--- config.mk ---
export PLATFORM = asap7
export DESIGN_NAME = tdc_coarse_fine
export DESIGN_NICKNAME = d
export VERILOG_FILES = /design/src/rtl/tdc_pkg.sv /design/src/rtl/tdc_therm2bin.sv /design/src/rtl/tdc_coarse_fine.sv
export SDC_FILE = /design/constraint.sdc
export NUM_CORES = 1
export LEC_CHECK = 0
export CORE_MARGIN = 1
export CORE_UTILIZATION = 45
export CORNER = BC
export DETAILED_ROUTE_END_ITERATION = 12
export DONT_BUFFER_PORTS = 1
export PLACE_DENSITY = 0.6
export SLEW_MARGIN = 15
export SYNTH_ARGS = -nofsm -noshare
export SYNTH_HDL_FRONTEND = slang
export SYNTH_HIERARCHICAL = 1
export SYNTH_MINIMUM_KEEP_SIZE = 0
export SYNTH_SLANG_ARGS = --single-unit
--- constraint.sdc ---
# times in ps, capacitances in fF
create_clock -name clk -period 480 [get_ports clk]
set_input_delay 96 -clock clk [delete_from_list [all_inputs] [get_ports clk]]
set_output_delay 96 -clock clk [all_outputs]
set_load 3 [all_outputs]
--- src/rtl/tdc_pkg.sv ---
// tdc_pkg: shared FSM state encoding and fine-code width helper for the coarse/fine TDC.
package tdc_pkg;

    typedef enum logic [1:0] {
        IDLE,
        ARMED,
        COUNTING,
        DONE
    } tdc_state_e;

    function automatic int fine_w(input int n);
        return $clog2(n + 1);
    endfunction

endpackage

--- src/rtl/tdc_therm2bin.sv ---
// tdc_therm2bin: bubble-corrects a delay-line thermometer snapshot and counts its leading ones.
module tdc_therm2bin
    import tdc_pkg::*;
#(
    parameter int NUM_STAGES = 8
) (
    input  logic [NUM_STAGES-1:0]           i_therm,
    output logic [fine_w(NUM_STAGES)-1:0]   o_code
);

    localparam int FW = fine_w(NUM_STAGES);

    logic [NUM_STAGES+1:0] w_ext;
    logic [NUM_STAGES-1:0] w_corr;
    logic                  w_run;

    // Pad with a virtual 1 below tap 0 and a virtual 0 above the last tap.
    assign w_ext = {1'b0, i_therm, 1'b1};

    for (genvar i = 0; i < NUM_STAGES; i++) begin : g_maj
        assign w_corr[i] = (w_ext[i] & w_ext[i+1]) | (w_ext[i+1] & w_ext[i+2]) | (w_ext[i] & w_ext[i+2]);
    end

    always_comb begin
        w_run  = 1'b1;
        o_code = '0;
        for (int k = 0; k < NUM_STAGES; k++) begin
            w_run  = w_run & w_corr[k];
            o_code = o_code + FW'(w_run);
        end
    end

endmodule

--- src/rtl/tdc_coarse_fine.sv ---
// tdc_coarse_fine: start->stop interval as coarse clk count plus fine delay-line code,
// one measurement per arm, result held under valid/ready.
module tdc_coarse_fine
    import tdc_pkg::*;
#(
    parameter int          NUM_STAGES  = 8,
    parameter int          COARSE_W    = 16,
    parameter int unsigned MAX_COUNT   = 2**COARSE_W - 1,
    parameter int          SYNC_STAGES = 2
) (
    input  logic                          clk,
    input  logic                          reset,
    input  logic                          arm,
    input  logic                          start_i,
    input  logic                          stop_i,
    input  logic [NUM_STAGES-1:0]         tap_i,
    output logic                          busy,
    output logic                          result_valid,
    input  logic                          result_ready,
    output logic [COARSE_W-1:0]           coarse_count,
    output logic [fine_w(NUM_STAGES)-1:0] fine_code,
    output logic                          timeout
);

    localparam int FW = fine_w(NUM_STAGES);

    logic [SYNC_STAGES-1:0] r_start_sync, r_stop_sync;
    logic                   r_start_prev, r_stop_prev;
    logic [NUM_STAGES-1:0]  r_tap_pipe [SYNC_STAGES];
    tdc_state_e             r_state;
    logic [COARSE_W-1:0]    r_cnt;
    logic                   r_busy, r_valid, r_timeout;
    logic [COARSE_W-1:0]    r_coarse;
    logic [FW-1:0]          r_fine;

    logic                   w_start_edge, w_stop_edge, w_at_max;
    logic [COARSE_W-1:0]    w_elapsed;
    logic [FW-1:0]          w_fine;

    // Taps travel the same depth as stop so the snapshot lines up with the stop edge.
    always_ff @(posedge clk or posedge reset) begin
        if (reset) begin
            r_start_sync <= '0;
            r_stop_sync  <= '0;
            r_start_prev <= 1'b0;
            r_stop_prev  <= 1'b0;
            for (int k = 0; k < SYNC_STAGES; k++) r_tap_pipe[k] <= '0;
        end else begin
            r_start_sync  <= {r_start_sync[SYNC_STAGES-2:0], start_i};
            r_stop_sync   <= {r_stop_sync[SYNC_STAGES-2:0], stop_i};
            r_start_prev  <= r_start_sync[SYNC_STAGES-1];
            r_stop_prev   <= r_stop_sync[SYNC_STAGES-1];
            r_tap_pipe[0] <= tap_i;
            for (int k = 1; k < SYNC_STAGES; k++) r_tap_pipe[k] <= r_tap_pipe[k-1];
        end
    end

    assign w_start_edge = r_start_sync[SYNC_STAGES-1] & ~r_start_prev;
    assign w_stop_edge  = r_stop_sync[SYNC_STAGES-1] & ~r_stop_prev;

    tdc_therm2bin #(.NUM_STAGES(NUM_STAGES)) u_therm2bin (
        .i_therm (r_tap_pipe[SYNC_STAGES-1]),
        .o_code  (w_fine)
    );

    // r_cnt starts at 0 on the start edge; the cycle count to report is one more than it holds.
    assign w_elapsed = r_cnt + 1'b1;
    assign w_at_max  = w_elapsed == COARSE_W'(MAX_COUNT);

    always_ff @(posedge clk or posedge reset) begin
        if (reset) begin
            r_state   <= IDLE;
            r_cnt     <= '0;
            r_busy    <= 1'b0;
            r_valid   <= 1'b0;
            r_coarse  <= '0;
            r_fine    <= '0;
            r_timeout <= 1'b0;
        end else begin
            case (r_state)
                IDLE: if (arm) begin
                    r_state <= ARMED;
                    r_busy  <= 1'b1;
                end
                ARMED: if (w_start_edge && w_stop_edge) begin
                    r_state   <= DONE;
                    r_valid   <= 1'b1;
                    r_coarse  <= '0;
                    r_fine    <= w_fine;
                    r_timeout <= 1'b0;
                end else if (w_start_edge) begin
                    r_state <= COUNTING;
                    r_cnt   <= '0;
                end
                COUNTING: begin
                    r_cnt <= w_elapsed;
                    if (w_stop_edge || w_at_max) begin
                        r_state   <= DONE;
                        r_valid   <= 1'b1;
                        r_coarse  <= w_elapsed;
                        r_fine    <= w_stop_edge ? w_fine : '0;
                        r_timeout <= ~w_stop_edge;
                    end
                end
                DONE: if (result_ready) begin
                    r_state <= IDLE;
                    r_busy  <= 1'b0;
                    r_valid <= 1'b0;
                end
                default: r_state <= IDLE;
            endcase
        end
    end

    assign busy         = r_busy;
    assign result_valid = r_valid;
    assign coarse_count = r_coarse;
    assign fine_code    = r_fine;
    assign timeout      = r_timeout;

endmodule
==> results of run 1 <==
==> state kept, by name, summed over array words and instances, names as in the netlist <==
name and cells:
r_start_prev 1, timeout 1, result_valid 1, r_state 2, fine_code 4, coarse_count 16
r_cnt 16, busy 1, r_stop_prev 1, r_tap_pipe 16, r_start_sync 2, r_stop_sync 2
==> logic make-up (layout without fill, tap and decap cells) <==
| kind of cell | count (synthesis) | after routing |
|---|---|---|
| AND/OR/NAND/NOR | 72 | 72 |
| XOR/XNOR | 13 | 13 |
| other | 1 | 63 |
| flip-flops | 63 | 63 |
| buffers and inverters | 71 | 77 |
| AO/OA/AOI/OAI | 78 | 78 |
==> worst max-delay path: stages (launching register included) <==
cell         delay [ps]
DFFASRHQNx1          67
OR4x1                56
OR3x1                33
OA21x2               24
OA31x2               23
NOR2x1               29
AO32x1               26
==> worst paths after layout <==
kind,endpoint,slack (ps),depth (start not counted)
setup / recovery,coarse_count[6]$_DFFE_PP0P_,205,6
min in group asynchronous,r_stop_sync[1]$_DFF_PP0_,77,1
setup reg to reg,coarse_count[6]$_DFFE_PP0P_,205,6
hold reg to reg,r_tap_pipe[5]$_DFF_PP0_,29,1
max in group asynchronous,coarse_count[5]$_DFFE_PP0P_,356,1
hold / removal,r_tap_pipe[5]$_DFF_PP0_,29,1
==> routing by layer <==
layer | GRT usage, % | vias to the layer above | wire length [um]
M7 | 0 | - | 0
M6 | 0 | 0 | 0
M5 | 2.376 | 0 | 23
M4 | 2.594 | 31 | 85
M3 | 13.66 | 178 | 399
M2 | 15.91 | 1645 | 307
M1 | - | 1072 | -
==> synthesized netlist by cell type, drive strengths merged <==
| cell type | count |
|---|---|
| AND2 | 5 |
| AND3 | 2 |
| AND4 | 3 |
| AO21 | 16 |
| AO22 | 5 |
| AO221 | 1 |
| AO222 | 1 |
| AO31 | 1 |
| AO32 | 18 |
| AOI21 | 2 |
| AOI211 | 1 |
| AOI22 | 1 |
| BUF | 10 |
| DFFASRHQN | 63 |
| INV | 61 |
| NAND2 | 10 |
| NOR2 | 21 |
| NOR3 | 2 |
| OA21 | 14 |
| OA211 | 4 |
| OA31 | 2 |
| OAI21 | 7 |
| OAI22 | 5 |
| OR2 | 7 |
| OR3 | 11 |
| OR4 | 6 |
| OR5 | 5 |
| TIEHI | 1 |
| XNOR2 | 9 |
| XOR2 | 4 |
==> layout by cell type, fill, tap and decap left out, drive strengths merged <==
cell,count
AO221,1
AOI21,2
OR3,11
AO21,16
OA21,14
NOR3,2
AO31,1
BUF,13
OAI21,7
OR5,5
TIEHI,63
OA211,4
AND2,5
DFFASRHQN,63
AND4,3
INV,64
OA31,2
AOI22,1
OR4,6
AOI211,1
XOR2,4
OR2,7
NOR2,21
OAI22,5
XNOR2,9
NAND2,10
AO22,5
AND3,2
AO32,18
AO222,1
==> area by class of cell <==
cell class	count	area [um2]	share of cell area, %
clock inverters	3	0.2770	0.5415
inverters	61	2.683	5.244
multi-input cells	163	18.09	35.37
tie cells	63	2.756	5.386
clock buffers	13	1.312	2.565
flip-flops and latches	63	23.88	46.68
well taps	74	2.158	4.218
==> metrics by stage <==
| step | area [um2] | utilization [%] |
|---|---|---|
| floorplan | 48.39 | - |
| global placement | 49.57 | 49.40 |
| detailed placement | 49.57 | 49.40 |
| CTS | 51.16 | 50.99 |
| global route | 51.16 | 50.99 |
| finish | 51.16 | 50.99 |
==> report_power, final <==
| part | switching, mW | internal [mW] |
|---|---|---|
| clock network | 0.0750 | 0.0645 |
| registers | 0.0358 | 0.184 |
| logic | 0.136 | 0.0868 |
==> results.md, run 1 <==
* Status: complete, no violations
* Clock Tree Root: BUFx2
* WL/cell at 1.855 um
* Fraction of the mapped netlist area in simple logic gates at 14.87%
* Placed Cells at 424
* Worst Setup Start Kind: register
* Kind of critical path: reg -> reg
* Netlist cell types at 37
* Vias/cell at 6.650
* Detailed Routing Iterations Pass 1 at 4
* Syn. warnings at 33
* Mapped cell area at 45.68 um2
* Hold_sp: r_tap_pipe[13]$_DFF_PP0_
* Slew @ Worst Pin at 207.2 ps
* Critical Path AT at ~310 ps
* Max Slew Vio Count at 0
* Rows at 37
* Largest family of logic cells by synthesized area: compound AO/OA/AOI/OAI gates
* Post-synthesis compound-gate area fraction at 20.14%
* Post-synth top area share at 52.28%
* Critical R2R Launch: r_cnt[0]$_DFFE_PP0P_
* Final hold viol count at 0
* Gpl congestion at 0.6035
* Gate Count Post-Synth at 298
* DRT antenna net count at 0
* Critical path origin: r_cnt[0]$_DFFE_PP0P_
* Bufs on Longest Clock Path at 2
* Power Density at 11360 mW/mm2
* RSZ-0062 raised after global routing: no
* Postcts setup bufs at 0
* Antenna diodes at 0
* Width of the die at 12.08 um
* Vias in the first global route at roughly 2700
* Clk_skew at 3.942 ps
* H-tree levels at 3
* Post-cts sizing count at 0
* Detail Placement HPWL at 590.7 um
* Power, Total at ~0.58 mW
* CTS tree: done
* WHS at 29.25 ps
* Ports at 37
* Endpoint type of the worst setup path: register
* Worst-Skew Late Latency at 46 ps
* Fin crit period at approximately 270 ps
* XOR/XNOR share of the synthesized area at 4.596%
* GR Util All Layers at under 10%
* Overflow after GRT at 0
* Setup TNS at 0 ps
* Worst hold path type: reg -> reg
* Pre-CTS WS at 214.2 ps
* Vert. Die Dim at 12.08 um
* Die area at 145.8 um2
* Total Wirelength at 816 um
* Fraction of layout instances using a drive strength above 1 at between 10% and 20%
* Largest net degree at the start of global routing at 64
* Iteration-0 DRC Markers at 95
* Crit-path max FO at 9
* Final std cells w/o fill at 440
* Fillers at 551
* Syn Area/Cell at 0.1533 um2
* Number of port buffers at 0
* Area leader, netlist: DFFASRHQNx1
* Worst setup margin at 205.0 ps
* TritonCTS Buffers at 9
* Max VDD drop at 2729 uV
* LEAKAGE at 21.02 nW
* Worst path required time at 512 ps
* Final critical-path share of the clock period at roughly 57%
* Core ar. at around 100 um2
* Final setup vio count at 0
* TritonCTS Sinks at 63
* Relative slew slack at a little over a third
* Vias post-DR at slightly below 3000
* Cts hold-fix bufs at 0
* Number of synthesized register bits at 63
* Clock transition at path regs at 25 ps
* Leading post-synthesis cells by cell area: DFFASRHQNx1 (52%), INVx1 (5.8%), AO32x1 (4.6%)
* Layout Nets at 375
* First-pass GRT wire length at 1.310 mm
* DRC violations left at 0
* Fmax at 3.637 GHz
* Starting density of the core at 45.52%
* Seq/Total Area, Yosys at between 50% and 60%
* Synth-to-Final Area Change at 12.00%
* Adder-Cell Fraction of Synth Area at 0%
* Max Cap Viol at 0
(Power assumes the default switching activity.)
==> run 2, diff against run 1 <==
--- a/config.mk
+++ b/config.mk
@@ -5,6 +5,7 @@
 export SDC_FILE = /design/constraint.sdc
 export NUM_CORES = 1
 export LEC_CHECK = 0
+export ABC_AREA = 1
 export CORE_MARGIN = 1
 export CORE_UTILIZATION = 45
 export CORNER = BC
==> constraint.sdc (replaced) <==
# times in ps, capacitances in fF
create_clock -name clk -period 270 [get_ports clk]
set_input_delay 54 -clock clk [delete_from_list [all_inputs] [get_ports clk]]
set_output_delay 54 -clock clk [all_outputs]
set_load 3 [all_outputs]
==> run 2 against run 1 <==
Against the previous run:
- worst hold slack lost 24 ps
- worst setup slack worse by 190 ps
- maximum frequency is 5.8% higher
- flip-flop and latch count unchanged
- critical path type unchanged
- register-to-register slack lost 190 ps
- die area grew 14%
- combinational power rose by 130%
- critical path depth is 5 higher
- clock skew down 1.2 ps
- synthesized cell count up 27%
- count of clock-buffer cells in the layout did not move
- critical endpoint unchanged
==> results.md, run 2 <==
* Relative slew slack at 72.48% (+37 points)
* Seq/Total Area, Yosys at 44.95% (-7.3 points)
* Pre-CTS WS at 13.90 ps (-200.3 ps)
* Total Wirelength at 859 um (+5.3%)
* First-pass GRT wire length at 1.435 mm (+9.5%)
* Post-cts sizing count at 0 (unchanged)
* Fraction of layout instances using a drive strength above 1 at 18.39% (-0.73 points)
* Clock Tree Root: BUFx4
* Netlist cell types at 27 (-27%)
* Cts hold-fix bufs at 10 (+10)
* Worst-Skew Late Latency at 46 ps (about the same)
* Final Util at 54.14% (+3.2 points)
* Gpl congestion at 0.5646 (-6.4%)
* Detailed Routing Iterations Pass 1 at 3 (-1)
* WHS at 5.132 ps (-24.12 ps)
* Synth-to-Final Area Change at 15.89%
* Slew @ Worst Pin at 88.05 ps (-119.2 ps)
* Vias post-DR at 3158 (+7.9%)
* Vias in the first global route at 3006 (+13%)
* Rows at 39 (+5.4%)
* Setup TNS at 0 ps (unchanged)
* Number of port buffers at 0 (unchanged)
* Antenna diodes at 0 (unchanged)
* Area leader, netlist: DFFASRHQNx1
* Power, Total at 1.186 mW (+100%)
* Final hold viol count at 0 (unchanged)
* Hold_sp: stop_i
* Detail Placement HPWL at 661.5 um (+12%)
* Iteration-0 DRC Markers at 13 (-86%)
* GR Util All Layers at 6.811% (-0.18 points)
* Placed cell area at 58.80 um2 (+19%)
* FFs w/ async S/R, synth at 100.0% (unchanged)
* Critical Path AT at 292 ps (-14 ps)
* WL/cell at 1.559 um (-16%)
* Vias/cell at 5.731 (-14%)
* Worst path required time at 303 ps (-209 ps)
* Overflow after GRT at 0 (unchanged)
* Slowest Stage Delay on Critical Path at 54 ps (-14 ps)
* Vert. Die Dim at 12.87 um (+6.5%)
* Final setup vio count at 0 (unchanged)
* Kind of critical path: reg -> reg
* TritonCTS Buffers at 9 (unchanged)
* Power Density at 19270 mW/mm2 (+70%)
* Ports at 37 (unchanged)
* Postcts setup bufs at 0 (unchanged)
* Leading post-synthesis cells by cell area: DFFASRHQNx1 (45%), NAND3x1 (7.2%), NAND2x1 (6.9%)
* RSZ-0062 raised after global routing: no
* TritonCTS Sinks at 63 (unchanged)
* Worst setup margin at 10.12 ps (-194.9 ps)
* Critical path origin: r_cnt[3]$_DFFE_PP0P_
* Bufs on Longest Clock Path at 2 (unchanged)
* Mapped cell area at 53.13 um2 (+16%)
* Placed Cells at 525 (+24%)
* Fin crit period at 259.9 ps (-15.07 ps)
* Core ar. at 113.7 um2 (+13%)
* Status: complete, no violations
* Clock transition at path regs at 16 ps (-9 ps)
* Worst hold path type: in -> reg
* Syn. warnings at 33 (unchanged)
* Crit-path max FO at 7 (-2)
* Synth top cells by count: INVx1 (81), DFFASRHQNx1 (63), NAND2x1 (42), OAI21x1 (31), NOR2x1 (30)
* Fmax at 3.848 GHz (+5.8%)
* Most common cell after layout, fill and taps aside: INVx1
* DRT antenna net count at 0 (unchanged)
* Critical R2R Launch: r_cnt[3]$_DFFE_PP0P_
* Max Cap Viol at 0 (unchanged)
* CP cell instances: NOR2x2 > NAND2x2 > NOR2x2 > NAND2x1 > OAI21x1 > NAND2x1 > NOR3x1 > AOI21x1 > BUFx3 > OAI21x1 > NAND2x2
* Most numerous cell in the Yosys netlist: INVx1
* Max Slew Vio Count at 0 (unchanged)
* Starting density of the core at 46.72% (+1.2 points)
* Largest net degree at the start of global routing at 64 (unchanged)
* Slowest CP cell: DFFASRHQNx1
* DRC violations left at 0 (unchanged)
* LEAKAGE at 28.50 nW (+36%)
* Gate Count Post-Synth at 378 (+27%)
* Layout Nets at 482 (+29%)
* Die area at 165.5 um2 (+14%)
* Post-synth top area share at 44.95% (-7.3 points)
* H-tree levels at 3 (unchanged)
* Post-route cell area at 61.57 um2 (+20%)
* Synth Flop Type: DFFASRHQNx1
* Final critical-path share of the clock period at 96.25% (+39 points)
* Endpoint type of the worst setup path: register
* Final std cells w/o fill at 551 (+25%)
* Clk_skew at 2.761 ps (-1.182 ps)
* Worst Setup Start Kind: register
* Syn Area/Cell at 0.1406 um2 (-8.3%)
* Max VDD drop at 10240 uV (+280%)
* Width of the die at 12.87 um (+6.5%)
* Number of synthesized register bits at 63 (unchanged)
* CTS tree: done
* Most frequent cells in the layout: INVx1 (80), DFFASRHQNx1 (63), TIEHIx1 (63), NAND2x1 (42), OAI21x1 (31)
run 2: cells by family after synthesis:
group / Yosys count / share of synthesized area, %
xor+xnor: 4 / 1.235
flops: 63 / 44.95
other cells: 1 / 0.08233
fa+ha+maj: 1 / 0.2470
buf+inv: 93 / 8.699
compound gates: 72 / 14.68
simple gates: 144 / 30.10
run 2: area by class of cell:
class / instances / area [um2]
repair buffers: 26 / 2.304
clock inverters: 3 / 0.2479
flip-flops and latches: 63 / 23.88
clock buffers: 13 / 1.793
tie cells: 63 / 2.756
well taps: 78 / 2.274
inverters: 84 / 3.732
fillers: 665 / 52.15
multi-input cells: 221 / 24.58
run 2: worst max-delay path: cells and delay by family, from the launching register on:
family	cells	cell delay (ps)
buf+inv	1	26
flops	1	54
compound gates	3	47
simple gates	7	115
run 2: layer usage:
layer	global-route usage, %	wire, um	vias up
M4	2.465	67	25
M7	0	0	-
M1	-	-	1277
M2	16.44	365	1737
M3	12.69	405	119
M5	2.021	21	0
M6	0	0	0
run 2: where the power goes:
| group | switching, mW | internal (mW) | leakage, nW |
|---|---|---|---|
| combinational | 0.364 | 0.154 | 19.9 |
| sequential | 0.0364 | 0.324 | 6.87 |
| clock | 0.131 | 0.176 | 1.70 |
| total | 0.532 | 0.654 | 28.5 |
run 2: final timing paths:
kind | endpoint | slack [ps] | cells after the start
worst max-delay path | coarse_count[6]$_DFFE_PP0P_ | 10 | 11
worst min-delay path | r_stop_sync[0]$_DFF_PP0_ | 5 | 1
worst max register to register | coarse_count[6]$_DFFE_PP0P_ | 10 | 11
worst min register to register | r_tap_pipe[7]$_DFF_PP0_ | 30 | 1
max in group asynchronous | coarse_count[10]$_DFFE_PP0P_ | 229 | 2
min in group asynchronous | r_tap_pipe[13]$_DFF_PP0_ | 15 | 2
==> run 3, diff against run 2 <==
--- a/config.mk
+++ b/config.mk
@@ -5,7 +5,6 @@
 export SDC_FILE = /design/constraint.sdc
 export NUM_CORES = 1
 export LEC_CHECK = 0
-export ABC_AREA = 1
 export CORE_MARGIN = 1
 export CORE_UTILIZATION = 45
 export CORNER = BC
==> run 3 against run 2 <==
Against the previous run:
- power is 11% lower
- design area is 13% lower
- global-route usage is 0.42 points higher
- utilization is 0.80 points lower
- die area is 12% lower
- count of clock-buffer cells in the layout is 2 lower
==> results.md, run 3 (same netlist as run 1, synthesis figures left out) <==
* Status: complete, no violations
* Clock Tree Root: BUFx2
* Final setup vio count at 0 (unchanged)
* CP cell instances: OR4x1 > OR3x1 > OA21x2 > OR3x1 > OR4x1 > AO32x1
* Kind of critical path: reg -> reg
* Worst path required time at 313 ps (+10 ps)
* Sw frac at 42.96% (-1.9 points)
* Gpl congestion at 0.5785 (+2.5%)
* Critical R2R Launch: r_cnt[1]$_DFFE_PP0P_
* Clk pwr share at 21.9% (-4.1 points)
* Crit-path max FO at 9 (+2)
* Power Density at 19780 mW/mm2 (+2.7%)
* Synth-to-Final Area Change at 17.17%
* Vias in the first global route at 2674 (-11%)
* Storage cell area at 23.88 um2 (unchanged)
* Rows at 37 (-5.1%)
* Detailed Routing Iterations Pass 1 at 3 (unchanged)
* CP Buf/Inv Count at 0 (-1)
* Relative slew slack at 59.95% (-13 points)
* First-pass GRT wire length at 1.333 mm (-7.1%)
* Hold_sp: start_i
* GR Util All Layers at 7.229% (+0.42 points)
* Overflow after GRT at 0 (unchanged)
* Antenna diodes at 0 (unchanged)
* Ports at 37 (unchanged)
* Iteration-0 DRC Markers at 98 (+85)
* Fillers at 546 (-18%)
* CTS tree: done
* Total Wirelength at 843 um (-1.9%)
* DRC violations left at 0 (unchanged)
* Combinational power share at 43.7% (about the same)
* Layout Nets at 404 (-16%)
* Multi-input gate area at 18.09 um2 (-26%)
* LEAKAGE at 22.72 nW (-20%)
* Final hold viol count at 0 (unchanged)
* TritonCTS Buffers at 9 (unchanged)
* Sequential share of power at 34.4% (+4.1 points)
* Clock transition at path regs at 30 ps (+14 ps)
* Slowest CP cell: DFFASRHQNx1
* Fin crit period at 252.0 ps (-7.866 ps)
* Vert. Die Dim at 12.08 um (-6.1%)
* Number of port buffers at 0 (unchanged)
* Worst-Skew Late Latency at 48 ps (+2 ps)
* Top Family by Delay on Critical Path: simple AND/OR/NAND/NOR gates
* Vias/cell at 6.375 (+11%)
* WL/cell at 1.797 um (+15%)
* TritonCTS Sinks at 63 (unchanged)
* Critical Path AT at 295 ps (+2 ps)
* Most frequent cells in the layout: DFFASRHQNx1 (63), TIEHIx1 (63), INVx1 (60), BUFx2 (26), NOR2x1 (21)
* Clk_skew at 5.907 ps (+3.146 ps)
* Final critical-path share of the clock period at 93.34% (-2.9 points)
* Endpoint type of the worst setup path: register
* Largest net degree at the start of global routing at 40 (-38%)
* Setup TNS at 0 ps (unchanged)
* Vias post-DR at 2990 (-5.3%)
* Postcts setup bufs at 0 (unchanged)
* Critical path origin: r_cnt[1]$_DFFE_PP0P_
* H-tree levels at 3 (unchanged)
* Starting density of the core at 45.52% (-1.2 points)
* RSZ-0062 raised after global routing: no
* Width of the die at 12.08 um (-6.1%)
* Worst hold path type: in -> reg
* Max Cap Viol at 0 (unchanged)
* Fraction of layout instances using a drive strength above 1 at 25.06% (+6.7 points)
* Slew @ Worst Pin at 128.2 ps (+40.12 ps)
* Slowest Stage Delay on Critical Path at 54 ps (about the same)
* Core ar. at 100.3 um2 (-12%)
* Placed Cells at 437 (-17%)
* Detail Placement HPWL at 620.6 um (-6.2%)
* Max VDD drop at 5983 uV (-42%)
* Bufs on Longest Clock Path at 2 (unchanged)
* Fmax at 3.968 GHz (+3.1%)
* Max Slew Vio Count at 0 (unchanged)
* Psw at 0.4548 mW (-14%)
* Final std cells w/o fill at 469 (-15%)
* Die area at 145.8 um2 (-12%)
* DRT antenna net count at 0 (unchanged)
* Internal at 0.6039 mW (-7.7%)
* Worst Setup Start Kind: register
==> run 3: cell types whose count changed in the layout (fill, tap and decap cells not counted), sizes merged, moves of 10 or more <==
cell and delta:
NAND2 -45, NOR2 -17, INV -22, OAI21 -24, OR3 +11, AOI21 -11
NAND3 -24, OA21 +10, AO32 +17
==> run 3: power by group through the flow <==
| stage | clock network (mW) | registers [mW] | logic [mW] |
|---|---|---|---|
| after CTS | 0.235 | 0.365 | 0.463 |
| after detailed placement | 0 | 0.373 | 0.458 |
| after global routing | 0.247 | 0.368 | 0.487 |
| final | 0.232 | 0.364 | 0.462 |
| after floorplan | 0 | 0.373 | 0.401 |
| after global placement | 0 | 0.372 | 0.458 |
==> run 3: worst reg2reg max path, stage delays in order (launching register included) <==
cell	delay, ps
DFFASRHQNx1	54
OR4x1	52
OR3x1	33
OA21x2	23
OR3x1	22
OR4x1	35
AO32x1	28
==> run 3: worst paths after layout <==
kind                                                      to  slack (ps)  cells after the start
worst max-delay path             coarse_count[1]$_DFFE_PP0P_          18                      6
worst min-delay path               r_start_sync[0]$_DFF_PP0_           4                      1
worst max register to register   coarse_count[1]$_DFFE_PP0P_          18                      6
worst min register to register       r_tap_pipe[6]$_DFF_PP0_          29                      1
max in group asynchronous       coarse_count[14]$_DFFE_PP0P_         178                      2
min in group asynchronous           r_tap_pipe[13]$_DFF_PP0_          18                      1
==> run 3: through the flow <==
step / power [mW] / hold slack, ps / cell area, um2 / setup slack, ps / util, %
finish: 1.059 / 3.874 / 53.52 / 17.98 / 53.34
floorplan: 0.7743 / 30.83 / 48.39 / 24.03 / -
global placement: 0.8300 / 30.98 / 50.71 / 22.77 / 50.54
detailed placement: 0.8311 / 31.33 / 50.71 / 22.46 / 50.54
CTS: 1.062 / 2.062 / 53.09 / 18.31 / 52.91
global route: 1.102 / 0.01602 / 53.52 / 11.57 / 53.34
==> run 3: routing by layer <==
metal  track usage, %  vias up  wire [um]
M3              14.24      143        423
M2              16.19     1685        306
M6                  0        0          0
M1                  -     1130          -
M4              3.188       32         93
M5              2.040        0         21
M7                  0        -          0
==> run 3: layout make-up <==
cell class / instances / share of cell area [%]
tie cells: 63 / 5.148
well taps: 74 / 4.032
repair buffers: 29 / 4.304
clock inverters: 5 / 1.280
multi-input cells: 163 / 33.81
inverters: 61 / 5.012
flip-flops and latches: 63 / 44.62
clock buffers: 11 / 1.798
==> run 3: repair_timing <==
item | in CTS | in global routing
hold buffers | 10 | 6
gates resized for setup | 0 | 0
hold endpoints to repair | 10 | 6
endpoints found under the setup margin | 0 | 0
